## config.mk

```make
export PLATFORM = asap7
export DESIGN_NAME = bcd_serial_subtractor
export DESIGN_NICKNAME = d
export VERILOG_FILES = /design/src/rtl/bcd_pkg.sv /design/src/rtl/bcd_digit_sub.sv /design/src/rtl/bcd_serial_subtractor.sv
export SDC_FILE = /design/constraint.sdc
export NUM_CORES = 1
export LEC_CHECK = 0
export BUFFER_PORTS_ARGS = -buffer_cell BUFx2_ASAP7_75t_R
export CORE_MARGIN = 2
export CORE_UTILIZATION = 57
export CORNER = BC
export DETAILED_ROUTE_END_ITERATION = 8
export PLACE_DENSITY = 0.91
export SKIP_LAST_GASP = 1
export SLEW_MARGIN = 25
export SYNTH_ARGS = -nofsm -noshare
export SYNTH_HDL_FRONTEND = slang
export SYNTH_SLANG_ARGS = --single-unit
```

## constraint.sdc

```tcl
# times in ps, capacitances in fF
create_clock -name clk -period 434 [get_ports clk]
set_input_delay 21.7 -clock clk [delete_from_list [all_inputs] [get_ports clk]]
set_output_delay 21.7 -clock clk [all_outputs]
set_load 0.5 [all_outputs]
```

## src/rtl/bcd_pkg.sv

```systemverilog
// bcd_pkg: shared BCD constants, FSM state codes and digit validity check
package bcd_pkg;
  localparam int DIGIT_W = 4;
  localparam int BCD_MAX = 9;
  localparam logic [1:0] IDLE = 2'd0;
  localparam logic [1:0] CALC = 2'd1;
  localparam logic [1:0] DONE = 2'd2;
  function automatic logic is_bcd(input logic [DIGIT_W-1:0] nibble);
    return nibble <= DIGIT_W'(BCD_MAX);
  endfunction
endpackage

```

## src/rtl/bcd_digit_sub.sv

```systemverilog
// bcd_digit_sub: combinational single-digit BCD subtract with borrow in/out
import bcd_pkg::*;
module bcd_digit_sub (
  input  logic [DIGIT_W-1:0] a_d,
  input  logic [DIGIT_W-1:0] b_d,
  input  logic               bin,
  output logic [DIGIT_W-1:0] d,
  output logic               bout
);
  logic [DIGIT_W:0] t;
  always_comb begin
    t = {1'b0, a_d} - {1'b0, b_d} - {{DIGIT_W{1'b0}}, bin};
    bout = t[DIGIT_W];
    d = t[DIGIT_W-1:0] + (bout ? DIGIT_W'(10) : DIGIT_W'(0));
  end
endmodule

```

## src/rtl/bcd_serial_subtractor.sv

```systemverilog
// bcd_serial_subtractor: packed-BCD A-B, one digit per clock LSD first, valid/ready handshakes
import bcd_pkg::*;
module bcd_serial_subtractor #(
  parameter int DIGITS = 4,
  parameter int CNT_W = 2
) (
  input  logic                  clk,
  input  logic                  rst_n,
  input  logic                  in_valid,
  output logic                  in_ready,
  input  logic [4*DIGITS-1:0]   a,
  input  logic [4*DIGITS-1:0]   b,
  output logic                  out_valid,
  input  logic                  out_ready,
  output logic [4*DIGITS-1:0]   diff,
  output logic                  borrow_out,
  output logic                  err
);
  logic [1:0] state;
  logic [CNT_W-1:0] cnt;
  logic [4*DIGITS-1:0] a_r, b_r;
  logic borrow, bad, bout;
  logic [DIGIT_W-1:0] d;
  assign in_ready = state != CALC && state != DONE;
  assign out_valid = state == DONE;
  always_comb begin
    bad = 1'b0;
    for (int i = 0; i < DIGITS; i++)
      bad = bad | !is_bcd(a[DIGIT_W*i +: DIGIT_W]) | !is_bcd(b[DIGIT_W*i +: DIGIT_W]);
  end
  bcd_digit_sub u_sub (
    .a_d (a_r[DIGIT_W*int'(cnt) +: DIGIT_W]),
    .b_d (b_r[DIGIT_W*int'(cnt) +: DIGIT_W]),
    .bin (borrow),
    .d   (d),
    .bout(bout)
  );
  // An errored operation still walks every digit so latency is data-independent; its result stays zero.
  always_ff @(posedge clk) begin
    if (!rst_n) begin
      state <= IDLE;
      cnt <= '0;
      a_r <= '0;
      b_r <= '0;
      borrow <= 1'b0;
      diff <= '0;
      borrow_out <= 1'b0;
      err <= 1'b0;
    end else if (in_ready) begin
      state <= in_valid ? CALC : IDLE;
      if (in_valid) begin
        a_r <= a;
        b_r <= b;
        cnt <= '0;
        borrow <= 1'b0;
        diff <= '0;
        borrow_out <= 1'b0;
        err <= bad;
      end
    end else if (state == CALC) begin
      diff[DIGIT_W*int'(cnt) +: DIGIT_W] <= err ? '0 : d;
      borrow <= bout;
      cnt <= cnt + 1'b1;
      if (cnt == CNT_W'(DIGITS-1)) begin
        state <= DONE;
        cnt <= '0;
        borrow_out <= bout & ~err;
      end
    end else if (out_ready) begin
      state <= IDLE;
    end
  end
endmodule

```

## asap7_excerpts/config.mk

```make
# Some lines of asap7/config.mk
# The design's config.mk overrides what is set with ?=.
export DONT_USE_CELLS          = *x1p*_ASAP7* *xp*_ASAP7*
export DONT_USE_CELLS          += SDF* ICG*
export IO_PLACER_H             ?= M4
export IO_PLACER_V             ?= M5
export MIN_ROUTING_LAYER       ?= M2
export MIN_CLK_ROUTING_LAYER   ?= M4
export MAX_ROUTING_LAYER       ?= M7
```

## asap7_excerpts/tech.lef

```lef
# Some lines of asap7/lef/asap7_tech_1x_201209.lef
LAYER M1
  TYPE ROUTING ;
  DIRECTION VERTICAL ;
  PITCH 0.036 ;
  WIDTH 0.018 ;
END M1
LAYER M2
  TYPE ROUTING ;
  DIRECTION HORIZONTAL ;
  WIDTH 0.018 ;
  PITCH 0.045 0.036 ;
END M2
LAYER M3
  TYPE ROUTING ;
  DIRECTION VERTICAL ;
  PITCH 0.036 ;
  WIDTH 0.018 ;
END M3
LAYER M4
  TYPE ROUTING ;
  DIRECTION HORIZONTAL ;
  PITCH 0.048 ;
  WIDTH 0.024 ;
END M4
LAYER M5
  TYPE ROUTING ;
  DIRECTION VERTICAL ;
  PITCH 0.048 ;
  WIDTH 0.024 ;
END M5
LAYER M6
  TYPE ROUTING ;
  DIRECTION HORIZONTAL ;
  PITCH 0.064 ;
  WIDTH 0.032 ;
END M6
LAYER M7
  TYPE ROUTING ;
  DIRECTION VERTICAL ;
  PITCH 0.064 ;
  WIDTH 0.032 ;
  TYPE ROUTING ;
  DIRECTION VERTICAL ;
END M7
# Some lines of asap7/lef/asap7sc7p5t_28_R_1x_220121a.lef
SITE asap7sc7p5t
  CLASS CORE ;
  SIZE 0.054 BY 0.270 ;
END asap7sc7p5t
```

## asap7_excerpts/setRC.tcl

```tcl
# Some lines of asap7/setRC.tcl
# Resistance in kohm and capacitance in fF, per um of wire. Final timing uses extracted values instead.
set_layer_rc -layer M2 -resistance 4.62311E-02 -capacitance 1.84542E-01
set_layer_rc -layer M3 -resistance 3.63251E-02 -capacitance 1.53955E-01
set_layer_rc -layer M4 -resistance 2.03083E-02 -capacitance 1.89434E-01
set_layer_rc -layer M5 -resistance 1.93005E-02 -capacitance 1.71593E-01
set_layer_rc -layer M6 -resistance 1.18619E-02 -capacitance 1.76146E-01
set_layer_rc -layer M7 -resistance 1.25311E-02 -capacitance 1.47030E-01
set_wire_rc -signal -resistance 3.23151E-02 -capacitance 1.73323E-01
set_wire_rc -clock -resistance 5.13971E-02 -capacitance 1.44549E-01
```

## asap7_excerpts/cells.lib

```liberty
/* Excerpt of the cell library that the flow read, with its values unchanged. Cells: for some kinds
   of gate, the type with the most total area after synthesis of run 1. Some cells of the worst
   setup path after synthesis of run 1 are included. Delay tables are given for some arcs of that
   path, cut to the rows and columns near its slews and loads. Where several tables fit an arc's
   edges, the slowest sets its delay; tables that set no delay on this path are left out. All files
   have the units and conditions of the first. Everything else is left out. */
/* asap7/lib/NLDM/asap7sc7p5t_AO_RVT_FF_nldm_211120.lib.gz */
library (asap7sc7p5t_AO_RVT_FF_nldm_211120) {
  delay_model : table_lookup;
  capacitive_load_unit (1,ff);
  leakage_power_unit : "1pW";
  time_unit : "1ps";
  voltage_unit : "1V";
  nom_temperature : 0;
  nom_voltage : 0.77;
  operating_conditions (PVT_0P77V_0C) {
    process : 1;
    temperature : 0;
    voltage : 0.77;
  }
  lu_table_template (delay_template_7x7_x1) {
    variable_1 : input_net_transition;
    variable_2 : total_output_net_capacitance;
  }
  cell (AO21x1_ASAP7_75t_R) {
    area : 0.08748;
    pin (Y) {
      direction : output;
      function : "(A1 * A2) + (B)";
      max_capacitance : 46.08;
      timing () {
        related_pin : "B";
        timing_sense : positive_unate;
        timing_type : combinational;
        when : "(!A1 * A2)";
        cell_fall (delay_template_7x7_x1) {
          index_1 ("5, 10, 20");
          index_2 ("0.72, 1.44, 2.88, 5.76");
          values ( \
            "14.9859, 17.1689, 20.9613, 27.8794", \
            "16.1007, 18.2854, 22.0666, 28.9953", \
            "18.1893, 20.3957, 24.1997, 31.1317" \
          );
        }
      }
    }
    pin (A1) {
      direction : input;
      capacitance : 0.620008;
    }
    pin (A2) {
      direction : input;
      capacitance : 0.634173;
    }
    pin (B) {
      direction : input;
      capacitance : 0.634463;
    }
  }
}
/* asap7/lib/NLDM/asap7sc7p5t_INVBUF_RVT_FF_nldm_220122.lib.gz */
library (asap7sc7p5t_INVBUF_RVT_FF_nldm_211120) {
  lu_table_template (delay_template_7x7_x1) {
    variable_1 : input_net_transition;
    variable_2 : total_output_net_capacitance;
  }
  cell (BUFx2_ASAP7_75t_R) {
    area : 0.0729;
    pin (Y) {
      direction : output;
      function : "A";
      max_capacitance : 92.16;
      timing () {
        related_pin : "A";
        timing_sense : positive_unate;
        timing_type : combinational;
        cell_fall (delay_template_7x7_x1) {
          index_1 ("5, 10, 20, 40, 80");
          index_2 ("5.76, 11.52, 23.04");
          values ( \
            "19.421, 26.363, 39.8217", \
            "21.0313, 27.9712, 41.4448", \
            "24.1683, 31.066, 44.5322", \
            "29.1814, 36.1697, 49.6531", \
            "36.0939, 43.2757, 56.7233" \
          );
        }
      }
    }
    pin (A) {
      direction : input;
      capacitance : 0.577042;
    }
  }
}
/* asap7/lib/NLDM/asap7sc7p5t_OA_RVT_FF_nldm_211120.lib.gz */
library (asap7sc7p5t_OA_RVT_FF_nldm_211120) {
  cell (OA211x2_ASAP7_75t_R) {
    area : 0.11664;
    leakage_power () {
      value : 109.87;
    }
    pin (Y) {
      direction : output;
      function : "(A1 * B * C) + (A2 * B * C)";
      max_capacitance : 92.16;
    }
    pin (A1) {
      direction : input;
      capacitance : 0.541166;
    }
    pin (A2) {
      direction : input;
      capacitance : 0.570419;
    }
    pin (B) {
      direction : input;
      capacitance : 0.437017;
    }
    pin (C) {
      direction : input;
      capacitance : 0.447261;
    }
  }
}
/* asap7/lib/NLDM/asap7sc7p5t_SIMPLE_RVT_FF_nldm_211120.lib.gz */
library (asap7sc7p5t_SIMPLE_RVT_FF_nldm_250407) {
  lu_table_template (delay_template_7x7) {
    variable_1 : input_net_transition;
    variable_2 : total_output_net_capacitance;
  }
  cell (FAx1_ASAP7_75t_R) {
    area : 0.20412;
    pin (CON) {
      direction : output;
      function : "(!A * !B) + (!A * !CI) + (!B * !CI)";
      max_capacitance : 46.08;
      timing () {
        related_pin : "B";
        timing_sense : negative_unate;
        timing_type : combinational;
        when : "(!A * CI)";
        cell_rise (delay_template_7x7) {
          index_1 ("10, 20");
          index_2 ("0.72, 1.44");
          values ( \
            "16.3148, 20.2073", \
            "19.2649, 23.1567" \
          );
        }
      }
    }
    pin (SN) {
      direction : output;
      function : "(A * B * !CI) + (A * !B * CI) + (!A * B * CI) + (!A * !B * !CI)";
      max_capacitance : 46.08;
    }
    pin (A) {
      direction : input;
      capacitance : 2.04328;
    }
    pin (B) {
      direction : input;
      capacitance : 2.24198;
    }
    pin (CI) {
      direction : input;
      capacitance : 1.65129;
    }
  }
  cell (NAND2x1_ASAP7_75t_R) {
    area : 0.08748;
    cell_leakage_power : 73.0228;
    leakage_power () {
      value : 73.0228;
    }
    pin (Y) {
      direction : output;
      function : "(!A) + (!B)";
      max_capacitance : 46.08;
    }
    pin (A) {
      direction : input;
      capacitance : 1.07898;
    }
    pin (B) {
      direction : input;
      capacitance : 1.08055;
    }
  }
  cell (OR4x1_ASAP7_75t_R) {
    area : 0.10206;
    pin (Y) {
      direction : output;
      function : "(A) + (B) + (C) + (D)";
      max_capacitance : 46.08;
      timing () {
        related_pin : "C";
        timing_sense : positive_unate;
        timing_type : combinational;
        cell_fall (delay_template_7x7) {
          index_1 ("5, 10");
          index_2 ("1.44, 2.88, 5.76");
          values ( \
            "27.8934, 32.5978, 40.5182", \
            "28.7735, 33.4832, 41.4054" \
          );
        }
      }
    }
    pin (A) {
      direction : input;
      capacitance : 0.65693;
    }
    pin (B) {
      direction : input;
      capacitance : 0.613645;
    }
    pin (C) {
      direction : input;
      capacitance : 0.612334;
    }
    pin (D) {
      direction : input;
      capacitance : 0.630443;
    }
  }
}
/* asap7/lib/NLDM/asap7sc7p5t_SEQ_RVT_FF_nldm_220123.lib */
library (asap7sc7p5t_SEQ_RVT_FF_nldm_220123) {
  cell (DFFHQNx1_ASAP7_75t_R) {
    area : 0.2916;
    leakage_power () {
      value : 150.698;
    }
    pin (QN) {
      direction : output;
      function : "IQN";
      max_capacitance : 46.08;
    }
    pin (CLK) {
      direction : input;
      capacitance : 0.52201;
    }
    pin (D) {
      direction : input;
      capacitance : 0.62135;
    }
    ff (IQN,IQNN) {
      clocked_on : "CLK";
      next_state : "!D";
    }
  }
}
```

Cells and area after synthesis of run 1, for the excerpt's cell types:

Instances and area
* DFFHQNx1: count 55, total area 16.038 µm²
* OA211x2: count 42, total area 4.899 µm²
* NAND2x1: count 34, total area 2.974 µm²
* AO21x1: count 21, total area 1.837 µm²
* BUFx2: count 18, total area 1.312 µm²
* FAx1: count 2, total area 0.408 µm²
* OR4x1: count 2, total area 0.204 µm²
* other types (26): count 147, total area 13.676 µm²
* all cells: count 321, total area 41.349 µm²

Worst setup path after synthesis of run 1, arc by arc:

Ideal clock, no wire load.

* path type: register to register
* clock arrival at the launching flip-flop: 0.0 ps

Arc by arc
* DFFHQNx1: timing arc CLK -> QN, edge in and out rise -> fall, input slew 0.0 ps, fanout 5, load capacitance 4.88 fF, arc delay 46.2 ps
* BUFx6f: timing arc A -> Y, edge in and out fall -> fall, input slew 34.1 ps, fanout 10, load capacitance 7.25 fF, arc delay 22.0 ps
* BUFx2: timing arc A -> Y, edge in and out fall -> fall, input slew 10.5 ps, fanout 10, load capacitance 8.21 fF, arc delay 24.1 ps
* BUFx2: timing arc A -> Y, edge in and out fall -> fall, input slew 23.2 ps, fanout 10, load capacitance 6.96 fF, arc delay 26.4 ps
* OA211x2: timing arc A2 -> Y, edge in and out fall -> fall, input slew 20.4 ps, fanout 1, load capacitance 0.63 fF, arc delay 25.2 ps
* AO21x1: timing arc B -> Y, edge in and out fall -> fall, input slew 9.2 ps, fanout 1, load capacitance 1.65 fF, arc delay 18.7 ps
* FAx1: timing arc CI -> CON, edge in and out fall -> rise, input slew 11.7 ps, fanout 1, load capacitance 0.68 fF, arc delay 15.2 ps
* INVx1: timing arc A -> Y, edge in and out rise -> fall, input slew 26.6 ps, fanout 1, load capacitance 2.24 fF, arc delay 13.7 ps
* FAx1: timing arc B -> CON, edge in and out fall -> rise, input slew 17.0 ps, fanout 1, load capacitance 0.58 fF, arc delay 17.6 ps
* BUFx2: timing arc A -> Y, edge in and out rise -> rise, input slew 24.1 ps, fanout 7, load capacitance 6.27 fF, arc delay 25.0 ps
* AOI21x1: timing arc B -> Y, edge in and out rise -> fall, input slew 21.8 ps, fanout 2, load capacitance 1.22 fF, arc delay 9.9 ps
* OA21x2: timing arc A2 -> Y, edge in and out fall -> fall, input slew 12.4 ps, fanout 1, load capacitance 0.61 fF, arc delay 17.6 ps
* OR4x1: timing arc C -> Y, edge in and out fall -> fall, input slew 6.1 ps, fanout 1, load capacitance 1.68 fF, arc delay 28.9 ps
* XNOR2x1: timing arc A -> Y, edge in and out fall -> fall, input slew 15.5 ps, fanout 4, load capacitance 1.80 fF, arc delay 18.4 ps
* AO32x1: timing arc B2 -> Y, edge in and out fall -> fall, input slew 14.6 ps, fanout 1, load capacitance 0.62 fF, arc delay 23.5 ps

* arrival time: 332.3 ps
* required time: 424.8 ps
* setup slack: 92.5 ps

==> metrics.json, run 1 <==
{
  "outcome": {"value": "finished, final reports clean"},
  "ratio_of_cells_with_drive_above_1_in_the_final_layout": {"value": 50.1, "unit": "%"},
  "pin_count_of_the_biggest_net_entering_global_routing": {"value": 60},
  "synth-seq-cells": {"value": 55},
  "clock_slew_seen_by_the_registers_of_the_worst_setup_and_hold_paths": {"value": 38, "unit": "ps"},
  "timing_max_transition_violations_final": {"value": 0},
  "avgRoutedWirePerCell": {"value": 1.89, "unit": "microns"},
  "seq_area_frac_synth": {"value": 38.8, "unit": "%"},
  "pin_count": {"value": 56},
  "power.density": {"value": 9340, "unit": "nW/um^2"},
  "comb_power_share": {"value": 32.5, "unit": "%"},
  "postSynthNetCount": {"value": 359},
  "synth_area_leader_cell": {"value": "DFFHQNx1_ASAP7_75t_R"},
  "max_slew.worst_pin.slew": {"value": 141, "unit": "ps"},
  "total_power": {"value": 0.000456, "unit": "W"},
  "synth_top_flop_cell": {"value": "DFFHQNx1_ASAP7_75t_R"},
  "dr.pass1.iters": {"value": 4},
  "floorplan.die.height": {"value": 12.5, "unit": "microns"},
  "yosys.area.top_type_share": {"value": 38.8, "unit": "%"},
  "synth_area_per_cell": {"value": 0.129, "unit": "sq um"},
  "grt_overflow_total": {"value": 0},
  "numnets_final": {"value": 436},
  "clkSinkCount": {"value": 55},
  "slew_headroom": {"value": 55.8, "unit": "%"},
  "final_cells": {"value": 459},
  "synthesis.area": {"value": 41.3, "unit": "sq um"},
  "die-area": {"value": 157, "unit": "sq um"},
  "ff2ff_path_depth": {"value": 12},
  "route.vias.total": {"value": 3231},
  "final.period_utilization": {"value": 83.3, "unit": "%"},
  "clock_power_share": {"value": 19.7, "unit": "%"},
  "core": {"value": 68.2, "unit": "sq um"},
  "synth.most_common_cell": {"value": "DFFHQNx1_ASAP7_75t_R"},
  "placedCellCount": {"value": 418},
  "num-fill-cells": {"value": 321},
  "power_report.internal_total": {"value": 0.000312, "unit": "W"},
  "yosysWarningCount": {"value": 1},
  "critical_path_peak_fanout": {"value": 19},
  "detail_route.wirelength": {"value": 866, "unit": "microns"},
  "kind_of_launch_point_of_the_worst_setup_path": {"value": "flip-flop"},
  "p_switching": {"value": 0.000144, "unit": "W"},
  "hp-class": {"value": "input port to flip-flop"},
  "die_w": {"value": 12.5, "unit": "microns"},
  "hold_viol_final": {"value": 0},
  "cts.htree.levels": {"value": 2},
  "hold_path_depth": {"value": 4},
  "critical_path_arrival": {"value": 404, "unit": "ps"},
  "critical_path.reg2reg.startpoint": {"value": "cnt[0]"},
  "cts_made_buffers": {"value": 5},
  "cts_resized": {"value": 0},
  "criticalPathCategory": {"value": "flip-flop to flip-flop"},
  "tritoncts": {"value": "built"},
  "cap_violations": {"value": 0},
  "number_of_cells_produced_by_synthesis": {"value": 321},
  "synth.distinct_cells": {"value": 33},
  "route.detailed.vias_per_inst": {"value": 7.04},
  "clk-insertion-delay-late": {"value": 45, "unit": "ps"},
  "area_growth": {"value": 18.1, "unit": "%"},
  "post-route-drc-count": {"value": 0},
  "setup.worst_path.end_class": {"value": "flip-flop"},
  "hpwlAfterDp": {"value": 647, "unit": "microns"},
  "first_global_vias": {"value": 2910},
  "setup_tns": {"value": 0, "unit": "ps"},
  "buffers_on_ports": {"value": 55},
  "clock_skew": {"value": 5.47, "unit": "ps"},
  "drt_first_iter_violations": {"value": 155},
  "rsz_0062_raised_after_global_routing": {"value": "false"},
  "peak_freq": {"value": 2770, "unit": "MHz"},
  "power.leakage": {"value": 30.0, "unit": "nW"},
  "rows": {"value": 30},
  "post_synthesis_async_set_or_reset_flop_share": {"value": 0, "unit": "%"},
  "globalplace.congestion": {"value": 0.573},
  "grt.total_usage": {"value": 6.72, "unit": "%"},
  "p_seq_share": {"value": 47.8, "unit": "%"},
  "synth_commonest_cells": {"value": "DFFHQNx1_ASAP7_75t_R, OA211x2_ASAP7_75t_R, INVx1_ASAP7_75t_R"},
  "setup.reg_to_reg.worst_slack": {"value": 73, "unit": "ps"},
  "p_sw_share": {"value": 31.5, "unit": "%"},
  "antenna-diode-count": {"value": 0},
  "rr_endpoint": {"value": "diff[3]"},
  "hold_end": {"value": "state[1]"},
  "tmin_final": {"value": 361, "unit": "ps"},
  "synth_area_leaders": {"value": "DFFHQNx1_ASAP7_75t_R, OA211x2_ASAP7_75t_R, NAND2x1_ASAP7_75t_R"},
  "initial_core_util": {"value": 60.6, "unit": "%"},
  "worst_ir_drop_vdd": {"value": 2.52, "unit": "mV"},
  "grt_pass1_wl": {"value": 1400, "unit": "microns"},
  "clock_path_buffers": {"value": 2},
  "detail-route-antenna-nets": {"value": 0},
  "crit_required": {"value": 477, "unit": "ps"},
  "cts-root-buf": {"value": "BUFx2_ASAP7_75t_R"},
  "final-setup-viol-count": {"value": 0},
  "timing.hold.worst.start": {"value": "out_ready"}
}
-- timing repair --
action | 4_1_cts | 5_1_grt
endpoints found under the hold margin | 33 | 0
setup buffers | 0 | 0
hold buffers | 33 | 0
-- layout by cell type (no fill, tap or decap), drive strengths merged --
cell type | netlist | final
OA211 | 42 | 42
BUF | 21 | 97
OA21 | 22 | 22
NOR2 | 6 | 6
OAI22 | 2 | 2
OR3 | 4 | 4
OR2 | 2 | 2
AND3 | 5 | 5
MAJ | 1 | 1
OAI21 | 2 | 2
AO211 | 5 | 5
AND2 | 23 | 23
OR5 | 1 | 1
DFFHQN | 55 | 55
INV | 43 | 45
NAND3 | 1 | 1
AO21 | 21 | 21
XNOR2 | 4 | 4
AND4 | 1 | 1
OR4 | 2 | 2
AOI211 | 2 | 2
AOI21 | 1 | 1
AO32 | 17 | 17
FA | 2 | 2
NAND2 | 34 | 34
AND5 | 1 | 1
OA221 | 1 | 1
-- logic make-up after synthesis --
logic type / synth area share (%)
DFF: 38.8
buffers and inverters: 8.67
AOI/OAI and AO/OA: 32.3
adders and majority gates: 1.30
xor gates and xnor gates: 1.59
and+or+nand+nor: 17.3
-- per-stage QoR --
| step | hold WS (ps) | utilization [%] | instance area [sq um] | setup slack [ps] |
|---|---|---|---|---|
| floorplan | 28.7 | - | 41.3 | 92.5 |
| global placement | 41.5 | 67.1 | 45.8 | 79.1 |
| detailed placement | 42.2 | 67.1 | 45.8 | 72.0 |
| CTS | 3.62 | 71.6 | 48.8 | 73.4 |
| global route | 2.30 | 71.6 | 48.8 | 57.5 |
| finish | 3.72 | 71.6 | 48.8 | 72.5 |
-- power groups by stage --
stage | Combinational (W) | Clock [W] | Sequential (W)
2_1_floorplan | 0.000124 | 0 | 0.000222
3_3_place_gp | 0.000139 | 0 | 0.000225
3_5_place_dp | 0.000140 | 0 | 0.000225
4_1_cts | 0.000147 | 0.0000904 | 0.000218
5_1_grt | 0.000154 | 0.0000946 | 0.000219
6_report | 0.000148 | 0.0000898 | 0.000218
-- worst max path at each step --
| stage | slack [ps] | cells past startpoint | startpoint | end |
|---|---|---|---|---|
| after floorplan | 92 | 14 | cnt[0] | diff[15] |
| after global placement | 79 | 10 | cnt[0] | diff[11] |
| after detailed placement | 72 | 10 | cnt[0] | diff[11] |
| after CTS | 73 | 10 | cnt[0] | diff[3] |
| after global routing | 57 | 10 | cnt[0] | diff[3] |
| final | 73 | 12 | cnt[0] | diff[3] |
-- flip-flops by register name, indices dropped and copies added (netlist names) --
signal and cells:
err 1, borrow_out 1, a_r 16, borrow 1, diff 16, cnt 2
state 2, b_r 16
-- final cells by class --
cell class | count | area (sq um) | area share [%]
inverters | 43 | 1.92 | 3.94
well taps | 60 | 1.75 | 3.58
multi-input cells | 202 | 21.7 | 44.5
clock inverters | 2 | 0.190 | 0.388
flip-flops and latches | 55 | 16.0 | 32.8
clock buffers | 6 | 0.481 | 0.985
repair buffers | 91 | 6.74 | 13.8
-- metal layers --
metal | vias up | track usage (%) | wire length [microns]
M1 | 1272 | - | -
M2 | 1716 | 14.2 | 318
M3 | 212 | 14.0 | 426
M4 | 31 | 2.69 | 97
M5 | 0 | 1.62 | 25
M6 | 0 | 0 | 0
M7 | - | 0 | 0
-- critical path: stages (launching register included) --
cell and delay, ps:
DFFHQNx1_ASAP7_75t_R 89, BUFx6f_ASAP7_75t_R 31, NOR2x1_ASAP7_75t_R 9, AO21x1_ASAP7_75t_R 17, AO21x1_ASAP7_75t_R 17, FAx1_ASAP7_75t_R 16
INVx1_ASAP7_75t_R 14, FAx1_ASAP7_75t_R 51, AOI21x1_ASAP7_75t_R 18, OA21x2_ASAP7_75t_R 21, OR4x1_ASAP7_75t_R 30, XNOR2x1_ASAP7_75t_R 20
AO32x1_ASAP7_75t_R 24
No activity file was read; power rests on OpenSTA's default activity.
==> inputs of run 2 (changes only) <==
--- a/config.mk
+++ b/config.mk
@@ -7,10 +7,10 @@
 export LEC_CHECK = 0
 export BUFFER_PORTS_ARGS = -buffer_cell BUFx2_ASAP7_75t_R
 export CORE_MARGIN = 2
-export CORE_UTILIZATION = 57
+export CORE_UTILIZATION = 51
 export CORNER = BC
 export DETAILED_ROUTE_END_ITERATION = 8
-export PLACE_DENSITY = 0.91
+export PLACE_DENSITY = 0.87
 export SKIP_LAST_GASP = 1
 export SLEW_MARGIN = 25
 export SYNTH_ARGS = -nofsm -noshare
==> constraint.sdc (replaced) <==
# times in ps, capacitances in fF
create_clock -name clk -period 320 [get_ports clk]
set_input_delay 16 -clock clk [delete_from_list [all_inputs] [get_ports clk]]
set_output_delay 16 -clock clk [all_outputs]
set_load 0.5 [all_outputs]
==> metrics.json, run 2 (synthesized netlist as in run 1, its figures left out) <==
{
  "critical_path_arrival": {"value": 343, "unit": "ps"},
  "setup_tns": {"value": 0, "unit": "ps"},
  "drt_first_iter_violations": {"value": 144},
  "leading_cell_type_in_the_layout_fill_and_taps_excluded": {"value": "BUFx2_ASAP7_75t_R"},
  "criticalPathCategory": {"value": "flip-flop to flip-flop"},
  "rsz_0062_raised_after_global_routing": {"value": "false"},
  "pin_count": {"value": 56},
  "die-area": {"value": 169, "unit": "sq um"},
  "num-fill-cells": {"value": 371},
  "max_slew.worst_pin.slew": {"value": 127, "unit": "ps"},
  "grt_pass1_wl": {"value": 1450, "unit": "microns"},
  "hold_viol_final": {"value": 0},
  "timing_max_transition_violations_final": {"value": 0},
  "cts_setup_buffers": {"value": 0},
  "post-route-util": {"value": 66.7, "unit": "%"},
  "holdBufCountCts": {"value": 40},
  "final_cell_mix": {"value": "BUFx2_ASAP7_75t_R, DFFHQNx1_ASAP7_75t_R, OA211x2_ASAP7_75t_R"},
  "clkSinkCount": {"value": 55},
  "cap_violations": {"value": 0},
  "dr.pass1.iters": {"value": 4},
  "power.density": {"value": 12300, "unit": "nW/um^2"},
  "antenna-diode-count": {"value": 0},
  "kind_of_launch_point_of_the_worst_setup_path": {"value": "flip-flop"},
  "path_delay_family": {"value": "flip-flops"},
  "cts.htree.levels": {"value": 2},
  "hp-class": {"value": "input port to flip-flop"},
  "slew_headroom": {"value": 60.4, "unit": "%"},
  "p_switching": {"value": 0.000203, "unit": "W"},
  "crit_required": {"value": 355, "unit": "ps"},
  "ratio_of_cells_with_drive_above_1_in_the_final_layout": {"value": 53.7, "unit": "%"},
  "dp_worst_setup_slack": {"value": 12.0, "unit": "ps"},
  "detail_route.wirelength": {"value": 929, "unit": "microns"},
  "final.hold.worst_slack": {"value": 1.97, "unit": "ps"},
  "power.leakage": {"value": 31.6, "unit": "nW"},
  "crit_path_max_incr_delay": {"value": 66, "unit": "ps"},
  "outcome": {"value": "finished, final reports clean"},
  "p_seq_share": {"value": 46.9, "unit": "%"},
  "path_cells": {"value": "BUFx3 -> NOR2x1 -> AO21x1 -> AO21x1 -> FAx1 -> INVx1 -> FAx1 -> BUFx3 -> AOI211x1 -> OR4x1 -> XNOR2x1 -> AO32x1"},
  "area_growth": {"value": 24.2, "unit": "%"},
  "cts-root-buf": {"value": "BUFx2_ASAP7_75t_R"},
  "hpwlAfterDp": {"value": 663, "unit": "microns"},
  "avgRoutedWirePerCell": {"value": 1.89, "unit": "microns"},
  "critical_path_buf_inv_count": {"value": 3},
  "clock_slew_seen_by_the_registers_of_the_worst_setup_and_hold_paths": {"value": 39, "unit": "ps"},
  "grt.total_usage": {"value": 6.45, "unit": "%"},
  "first_global_vias": {"value": 2995},
  "clk-insertion-delay-late": {"value": 47, "unit": "ps"},
  "clock_skew": {"value": 6.40, "unit": "ps"},
  "cts_resized": {"value": 0},
  "peak_freq": {"value": 3240, "unit": "MHz"},
  "tmin_final": {"value": 309, "unit": "ps"},
  "final.period_utilization": {"value": 96.4, "unit": "%"},
  "crit_path_top_delay_cell": {"value": "DFFHQNx2_ASAP7_75t_R"},
  "worst_ir_drop_vdd": {"value": 3.09, "unit": "mV"},
  "critical_path_peak_fanout": {"value": 13},
  "pin_count_of_the_biggest_net_entering_global_routing": {"value": 60},
  "final-setup-viol-count": {"value": 0},
  "tritoncts": {"value": "built"},
  "clock_path_buffers": {"value": 2},
  "route.vias.total": {"value": 3373},
  "p_sw_share": {"value": 32.3, "unit": "%"},
  "layout_setup_ws": {"value": 11.4, "unit": "ps"},
  "floorplan.die.height": {"value": 13.0, "unit": "microns"},
  "core": {"value": 77.0, "unit": "sq um"},
  "initial_core_util": {"value": 53.7, "unit": "%"},
  "rows": {"value": 32},
  "buffers_on_ports": {"value": 55},
  "registers_with_the_most_flip_flops": {"value": "a_r: 16 flops, b_r: 16 flops, diff: 16 flops"},
  "cts_made_buffers": {"value": 5},
  "clock_power_share": {"value": 19.5, "unit": "%"},
  "grt_overflow_total": {"value": 0},
  "detail-route-antenna-nets": {"value": 0},
  "globalplace.congestion": {"value": 0.571},
  "numnets_final": {"value": 465},
  "setup.worst_path.end_class": {"value": "flip-flop"},
  "power_report.internal_total": {"value": 0.000427, "unit": "W"},
  "comb_power_share": {"value": 33.6, "unit": "%"},
  "route.detailed.vias_per_inst": {"value": 6.86},
  "post-route-drc-count": {"value": 0},
  "die_w": {"value": 13.0, "unit": "microns"}
}
-- run 2: path summary, 6_finish.rpt --
kind                start      end  slack [ps]  depth (start not counted)
setup reg to reg   cnt[0]  diff[7]          11                         12
hold reg to reg   diff[1]  diff[1]          48                          2
setup / recovery   cnt[0]  diff[7]          11                         12
hold / removal       b[3]   b_r[3]           2                          3
-- run 2: routing by layer --
metal / routed length, microns / global-route usage [%] / up-vias
M7: 0 / 0 / -
M6: 0 / 0 / 0
M5: 24 / 1.63 / 0
M4: 114 / 3.19 / 26
M3: 453 / 12.8 / 190
M2: 336 / 13.7 / 1828
M1: - / - / 1329
-- run 2: layout make-up --
cell class                      count  area [sq um]  area share, %
Clock buffer                        5         0.365          0.710
Clock inverter                      3         0.496          0.965
Inverter                           43          1.92           3.75
Multi-Input combinational cell    202          21.7           42.3
Sequential cell                    55          16.1           31.3
Tap cell                           64          1.87           3.63
Timing Repair Buffer              120          8.92           17.4
-- run 2: per-stage QoR --
stage	instances	instance area (sq um)	total power, W
final	492	51.4	0.000630
after global routing	492	51.4	0.000646
after CTS	475	50.1	0.000624
after detailed placement	427	46.3	0.000499
after global placement	427	46.3	0.000496
after floorplan	321	41.5	0.000470
-- run 2: power groups by stage --
stage | sequential [W] | clock [W] | combinational (W)
2_1_floorplan | 0.000301 | 0 | 0.000170
3_3_place_gp | 0.000304 | 0 | 0.000191
3_5_place_dp | 0.000304 | 0 | 0.000195
4_1_cts | 0.000295 | 0.000123 | 0.000206
5_1_grt | 0.000297 | 0.000129 | 0.000220
6_report | 0.000295 | 0.000123 | 0.000211
-- run 2: worst min-delay path, cell delays in order --
cell,delay [ps]
BUFx2_ASAP7_75t_R,10
BUFx2_ASAP7_75t_R,13
OA211x2_ASAP7_75t_R,21
